===== config.mk =====
export PLATFORM = ihp-sg13g2
export DESIGN_NAME = reg_file
export DESIGN_NICKNAME = d
export VERILOG_FILES = /design/src/rtl/regfile_pkg.sv /design/src/rtl/reg_file_entry.sv /design/src/rtl/reg_file.sv
export SDC_FILE = /design/constraint.sdc
export NUM_CORES = 2
export LEC_CHECK = 0
export BUFFER_PORTS_ARGS = -buffer_cell sg13g2_buf_2
export CAP_MARGIN = 0
export CORE_ASPECT_RATIO = 0.75
export CORE_MARGIN = 20
export CORE_UTILIZATION = 35
export DETAILED_ROUTE_END_ITERATION = 8
export GPL_TIMING_DRIVEN = 0
export HOLD_SLACK_MARGIN = 0.02
export PLACE_DENSITY = 0.56
export SKIP_LAST_GASP = 1
export SLEW_MARGIN = 30
export SYNTH_ARGS = -nofsm -noshare
export SYNTH_HDL_FRONTEND = slang
export SYNTH_SLANG_ARGS = --single-unit

===== constraint.sdc =====
create_clock -name clk -period 17.7 [get_ports clk]
set_input_delay 0.885 -clock clk [delete_from_list [all_inputs] [get_ports clk]]
set_output_delay 0.885 -clock clk [all_outputs]
set_load 0.005 [all_outputs]

===== src/rtl/regfile_pkg.sv =====
// regfile_pkg: shared constants and byte-merge helper for reg_file.
// Macro: REGFILE_BYPASS_EN (used by reg_file) enables write-to-read bypass.
package regfile_pkg;

    localparam int DEF_WIDTH = 32;
    localparam int DEF_DEPTH = 32;

    localparam int REG_ZERO  = 0;
    localparam int REG_SP    = 29;
    localparam int REG_RA    = 31;

    // One byte lane: take the new byte when its lane enable is set.
    function automatic logic [7:0] merge(
        input logic [7:0] old_v,
        input logic [7:0] new_v,
        input logic       mask
    );
        return mask ? new_v : old_v;
    endfunction

endpackage


===== src/rtl/reg_file_entry.sv =====
// reg_file_entry: one WIDTH-bit storage word with byte-lane write enables.
// Ports: clk, clr (async, active-high), we_i, wbe_i, wdata_i -> data_o.
module reg_file_entry
    import regfile_pkg::*;
#(
    parameter int WIDTH = DEF_WIDTH
) (
    input  logic               clk,
    input  logic               clr,
    input  logic               we_i,
    input  logic [WIDTH/8-1:0] wbe_i,
    input  logic [WIDTH-1:0]   wdata_i,
    output logic [WIDTH-1:0]   data_o
);

    localparam int NB = WIDTH / 8;

    logic [WIDTH-1:0] data_q;
    logic [WIDTH-1:0] data_d;

    always_comb begin
        data_d = data_q;
        for (int i = 0; i < NB; i++) begin
            data_d[8*i +: 8] = merge(data_q[8*i +: 8],
                                     wdata_i[8*i +: 8],
                                     wbe_i[i]);
        end
    end

    always_ff @(posedge clk or posedge clr) begin
        if (clr) begin
            data_q <= '0;
        end else if (we_i) begin
            data_q <= data_d;
        end
    end

    assign data_o = data_q;

endmodule


===== src/rtl/reg_file.sv =====
// reg_file: 1W/2R register file with byte-lane write, optional zero reg
// and optional registered read. Ports: clk, clr, we, wbe, waddr, wdata,
// raddr1/2 -> rdata1/2. Macro REGFILE_BYPASS_EN adds same-cycle bypass.
module reg_file
    import regfile_pkg::*;
#(
    parameter  int WIDTH    = DEF_WIDTH,
    parameter  int DEPTH    = DEF_DEPTH,
    parameter  int ZERO_REG = 1,
    parameter  int READ_REG = 0,
    localparam int AW       = $clog2(DEPTH),
    localparam int NB       = WIDTH / 8
) (
    input  logic             clk,
    input  logic             clr,
    input  logic             we,
    input  logic [NB-1:0]    wbe,
    input  logic [AW-1:0]    waddr,
    input  logic [WIDTH-1:0] wdata,
    input  logic [AW-1:0]    raddr1,
    input  logic [AW-1:0]    raddr2,
    output logic [WIDTH-1:0] rdata1,
    output logic [WIDTH-1:0] rdata2
);

    logic [WIDTH-1:0] mem [DEPTH];

    function automatic logic addr_ok(input logic [AW-1:0] a);
        logic in_rng;
        logic is_zero;
        in_rng  = int'(a) < DEPTH;
        is_zero = (ZERO_REG != 0) && (int'(a) == REG_ZERO);
        return in_rng && !is_zero;
    endfunction

    function automatic logic [WIDTH-1:0] lanes(
        input logic [WIDTH-1:0] old_w,
        input logic [WIDTH-1:0] new_w,
        input logic [NB-1:0]    m
    );
        logic [WIDTH-1:0] r;
        r = old_w;
        for (int i = 0; i < NB; i++) begin
            r[8*i +: 8] = merge(old_w[8*i +: 8], new_w[8*i +: 8], m[i]);
        end
        return r;
    endfunction

    // Address 0 has no storage when hardwired to zero.
    for (genvar g = 0; g < DEPTH; g++) begin : g_word
        if ((ZERO_REG != 0) && (g == REG_ZERO)) begin : g_zero
            assign mem[g] = '0;
        end else begin : g_ent
            reg_file_entry #(
                .WIDTH   (WIDTH)
            ) u_entry (
                .clk     (clk),
                .clr     (clr),
                .we_i    (we && (waddr == AW'(g))),
                .wbe_i   (wbe),
                .wdata_i (wdata),
                .data_o  (mem[g])
            );
        end
    end

    logic [WIDTH-1:0] rd1_d;
    logic [WIDTH-1:0] rd2_d;

`ifdef REGFILE_BYPASS_EN
    logic wr_ok;
    assign wr_ok = we && !clr && addr_ok(waddr);
`endif

    always_comb begin
        rd1_d = '0;
        if (addr_ok(raddr1)) begin
            rd1_d = mem[raddr1];
        end
`ifdef REGFILE_BYPASS_EN
        if (wr_ok && (waddr == raddr1)) begin
            rd1_d = lanes(rd1_d, wdata, wbe);
        end
`endif
    end

    always_comb begin
        rd2_d = '0;
        if (addr_ok(raddr2)) begin
            rd2_d = mem[raddr2];
        end
`ifdef REGFILE_BYPASS_EN
        if (wr_ok && (waddr == raddr2)) begin
            rd2_d = lanes(rd2_d, wdata, wbe);
        end
`endif
    end

    if (READ_REG != 0) begin : g_rreg
        logic [WIDTH-1:0] rd1_q;
        logic [WIDTH-1:0] rd2_q;

        always_ff @(posedge clk or posedge clr) begin
            if (clr) begin
                rd1_q <= '0;
                rd2_q <= '0;
            end else begin
                rd1_q <= rd1_d;
                rd2_q <= rd2_d;
            end
        end

        assign rdata1 = rd1_q;
        assign rdata2 = rd2_q;
    end else begin : g_rcomb
        assign rdata1 = rd1_d;
        assign rdata2 = rd2_d;
    end

endmodule

======== After elaboration in Yosys (flattened, before gate mapping) ========
Cells that the tools add are included.
operators by class
  magnitude comparators ................... 2
  eq/ne operators ......................... 31
  muxes and demuxes ....................... 8
  bitwise logic cells ..................... 2
  reductions and logical operators ........ 157
operator list
  operator            count
  $bmux 32 s5         2
  $reduce_and 2->1    124
  $mux 32             6
  $eq 5x5->1 const B  16
  $eq 5x4->1 const B  8
  $logic_and 1x1->1   31
  $eq 5x3->1 const B  4
  $ge 6x6->1 const B  2
  $not 5->6           2
  $eq 5x2->1 const B  2
  $logic_not 5->1     2
  $eq 5x1->1 const B  1
storage, ports and cells
  register bits ........................... 992
  input port bits ......................... 54
  output and inout port bits .............. 64
  logic and storage cells ................. 324

======== Depth between registers and ports, before layout ========
  word-level depth ........................ 5
  gate-level depth with buffers ........... 9
  gate-level depth less buffers ........... 5

======== Hierarchy ========
From an unflattened synthesis, not the netlist that was laid out.
unflattened totals
  cells, all modules ...................... 3530
  area total of the unflattened synthesis .. 98007.2 µm²
modules (own cells, without submodules)
  module          times used  cells each  area an instance (µm²)  seq. area each (µm²)
  reg_file_entry  31          69          2197.2                  1567.6
  reg_file        1           1391        29892.8                 0.0

======== Worst setup path before layout ========
Ideal clock, no wire load.
  path type ............................... input -> output
  start ................................... input raddr2[0]
  end ..................................... output rdata2[13]
  arrival ................................. 1.757 ns
  data required time ...................... 16.815 ns
  slack ................................... 15.058 ns
  stages on the path ...................... 7
  buffers on the path ..................... 3
  path through ............................ buf_8 buf_8 buf_2 mux4_1 mux2_1 a22oi_1 nand2_1
between the ends
  longest elaborated chain between the ends .. 5
  elaborated cells between the ends (all ways) .. 6
  classes of those cells .................. 4 x mux; 1 x bitwise; 1 x reduce/logical
RTL lines
  item                                        RTL line        source
  from (decl)                                 reg_file.sv:21  input logic [AW-1:0] raddr2,
  $not 5->6 (implied by the code)             reg_file.sv:90  rd2_d = mem[raddr2];
  $bmux 32 s5                                 reg_file.sv:90
  $mux 32 (implied by the code) (2 in a row)  reg_file.sv:90
  $mux 32 *                                   reg_file.sv:89  if (addr_ok(raddr2)) begin
  to (decl)                                   reg_file.sv:23  output logic [WIDTH-1:0] rdata2
Every way passes the cells marked *; elsewhere a longest branch is shown, timed or not. The select of a mux whose other input is x is not followed.

======== Final worst setup path ========
  start ................................... input raddr1[0]
  end ..................................... output rdata1[12]
between the ends
  longest elaborated chain between the ends .. 5
  elaborated cells between the ends (all ways) .. 6
  classes of those cells .................. 4 x mux; 1 x bitwise; 1 x reduce/logical
RTL lines
  item                                        RTL line        source
  from (decl)                                 reg_file.sv:20  input logic [AW-1:0] raddr1,
  $not 5->6 (implied by the code)             reg_file.sv:78  rd1_d = mem[raddr1];
  $bmux 32 s5                                 reg_file.sv:78
  $mux 32 (implied by the code) (2 in a row)  reg_file.sv:78
  $mux 32 *                                   reg_file.sv:77  if (addr_ok(raddr1)) begin
  to (decl)                                   reg_file.sv:22  output logic [WIDTH-1:0] rdata1,
Marked as above.

==> summary.txt <==
Buffers on Ports = 70
fin crit share = 29.5%
largest net degree at the start of global routing = 17
syn nets = 3840
gate count of the mapped netlist = 3786
core area = 0.281 mm²
post-synthesis to final-layout area growth = 12.0%
crit path max-delay cell type = buf_1
Slew Viols, Final = 0
fraction of layout cells with a size suffix above 1 = 14.0%
DR vias = 37969
synth unique cells = 27
die height = 502 µm
Yosys reg bits = 992
share of the synthesized area in the top cell type = 48.9%
largest family of logic cells by synthesized area = multiplexers
H-tree lvl count = 5
leakage = 11500 nW
total power draw = 0.00664 W
power share of the clock group = 33.7%
Seq pwr share = 53.9%
Avg Vias per Cell = 8.46
Fin Clk Skew = 0 ns
CTS tree = built
gr ovfl total = 0
CP endpoint kind = output pin
status = finished with violations
switching share of total power = 19.7%
wire length on Metal4 = 18700 µm
crit-path max FO = 8
1st-pass router iterations = 5
most frequent cells in the layout = mux2_1, dfrbpq_1, buf_1
synthesized area per cell = 26.3 µm²
Crit path largest cell delay = 0.57 ns
Power Dens Cells = 59.6 mW/mm²
sequential share of the synthesized area = 48.9%
Worst Hold Class = flop to flop
first-pass GRT wire length = 450000 µm
Die Span X = 656 µm
f_max = 192 MHz
antenna violations before repair = 5
crit path DAT = 4.34 ns
Setup Buffers After CTS = 0
Metal2 WL = 142000 µm
Crit Path Class = input port to output pin
XOR/XNOR Fraction of Synth Area = 0%
simple-gate share of the synthesized area = 2.80%
Final #Nets = 4537
Sink Count = 992
vias in the first global route = 39111
combinational share of power = 12.3%
HPWL Detailed = 276000 µm
ANT nets after route = 0
Relative slew margins = 55.7%
Compound-Gate Fraction of Synth Area = 3.32%
Tap Count = 0
hold buffer count at cts = 0
Pint = 0.00532 W
VDD IR max = 0.00182 V
Yosys warning count = 1
CTS Buffer Depth = 4
FP Rows = 121
die area = 0.329 mm²
Cells after DPL = 4308
crit path time final = 5.22 ns
Starting DRT DRC Count = 3076
Worst-path clk slew = 0.02 ns
most common cell after layout, fill and taps aside = mux2_1
Crit path required time = 16.82 ns
max-fanout violation count = 1
Largest register FFs = 992
P_sw = 0.00131 W
GP Congestion = 0.549
Boundary Pins = 118
largest area contributor in the netlist = dfrbpq_1
crit-path cells = buf_2 > buf_4 > buf_8 > buf_1 > buf_8 > buf_1 > buf_2 > buf_1 > nor2_1 > a22oi_1 > o21ai_1 > buf_2
final hold vios = 0
CTS root buf = buf_16
detailed-route wire length = 351000 µm
synth top area cells = dfrbpq_1, mux2_1, mux4_1
post-cts sizing count = 0
Clock Latency Late Sink = 0.43 ns
Startpoint Class = input port
drt wl/cell = 78.3 µm
Fin Setup TNS = 0 ns
mapped cell area = 0.0994 mm²
WL Metal3 = 184000 µm
final non-filler cell total = 4487
mux contribution to synthesized area = 39.1%
Worst-Margin Slew = 1.11 ns
Post-synth top flop = dfrbpq_1
Num CTS Buffers = 173
Initial Util = 35.4%
failing checks = fanout limit
Max-cap violations = 0
DRC viols = 0
GRT Util Overall = 13.3%
RSZ-0062 raised after global routing = false
max layer used = Metal5
Setup violations, final = 0
## synthesized netlist by cell type (7+ instances only)
library cell	n
nand2_2	19
nor2_1	41
nand2_1	161
or2_1	7
buf_1	163
nand2b_1	30
nor3_1	9
nor2_2	32
a22oi_1	85
mux2_1	1203
buf_8	55
inv_1	33
a21oi_1	59
and2_1	8
a221oi_1	93
nor2b_1	17
mux4_1	448
buf_4	140
o21ai_1	39
dfrbpq_1	992
buf_2	129
a21o_1	11
## layout make-up
cell class,instances,area [µm²]
clock buffers,177,8030
diodes,2,10.9
plain buffers,487,5680
fillers,16158,170000
multi-input cells,2273,45000
flip-flops and latches,992,48600
inverters,34,189
repair buffers,522,3920
## power groups by stage
stage	sequential [W]	combinational, W	clock (W)
after detailed placement	0.00359	0.000801	0
after floorplan	0.00364	0.000535	0
after global routing	0.00360	0.000850	0.00229
final	0.00358	0.000818	0.00224
after global placement	0.00373	0.000742	0
after CTS	0.00357	0.000804	0.00220
## critical path: cells and delay by family
kind / cells / cell delay (ns)
simple gates: 1 / 0.28
compound gates: 2 / 0.60
buf+inv: 9 / 2.53
## logic make-up after synthesis
group                  Yosys count
flip-flops                     992
multiplexers                  1651
AO/OA/AOI/OAI                  287
AND/OR/NAND/NOR                335
buffers and inverters          521
## stage by stage
| step | hold slack, ns | cell area [µm²] | utilization (%) | worst slack, ns |
|---|---|---|---|---|
| floorplan | 0.309 | 99400 | - | 8.28 |
| global placement | 0.318 | 100000 | 35.6 | 3.27 |
| detailed placement | 0.321 | 103000 | 36.8 | 12.44 |
| CTS | 0.329 | 111000 | 39.6 | 12.44 |
| global route | 0.335 | 111000 | 39.6 | 12.43 |
| finish | 0.327 | 111000 | 39.6 | 12.48 |
## per-layer routing
metal   GRT usage [%]  up-vias
Metal2           25.8    19220
Metal1              -    17012
Metal4           1.37      160
Metal3           25.3     1577
Metal5          0.833        -
## worst paths after layout
check | from | to | slack [ns] | cells after the start
max in group asynchronous | clr | g_word[16].g_ent.u_entry.data_o[31] | 15.03 | 8
max reg2reg | g_word[1].g_ent.u_entry.data_o[12] | g_word[1].g_ent.u_entry.data_o[12] | 17.24 | 1
min | g_word[19].g_ent.u_entry.data_o[9] | g_word[19].g_ent.u_entry.data_o[9] | 0.33 | 1
min reg2reg | g_word[19].g_ent.u_entry.data_o[9] | g_word[19].g_ent.u_entry.data_o[9] | 0.33 | 1
max | raddr1[0] | rdata1[12] | 12.48 | 12
min in group asynchronous | clr | g_word[29].g_ent.u_entry.data_o[8] | 1.25 | 4
No activity file was read; power rests on OpenSTA's default activity.
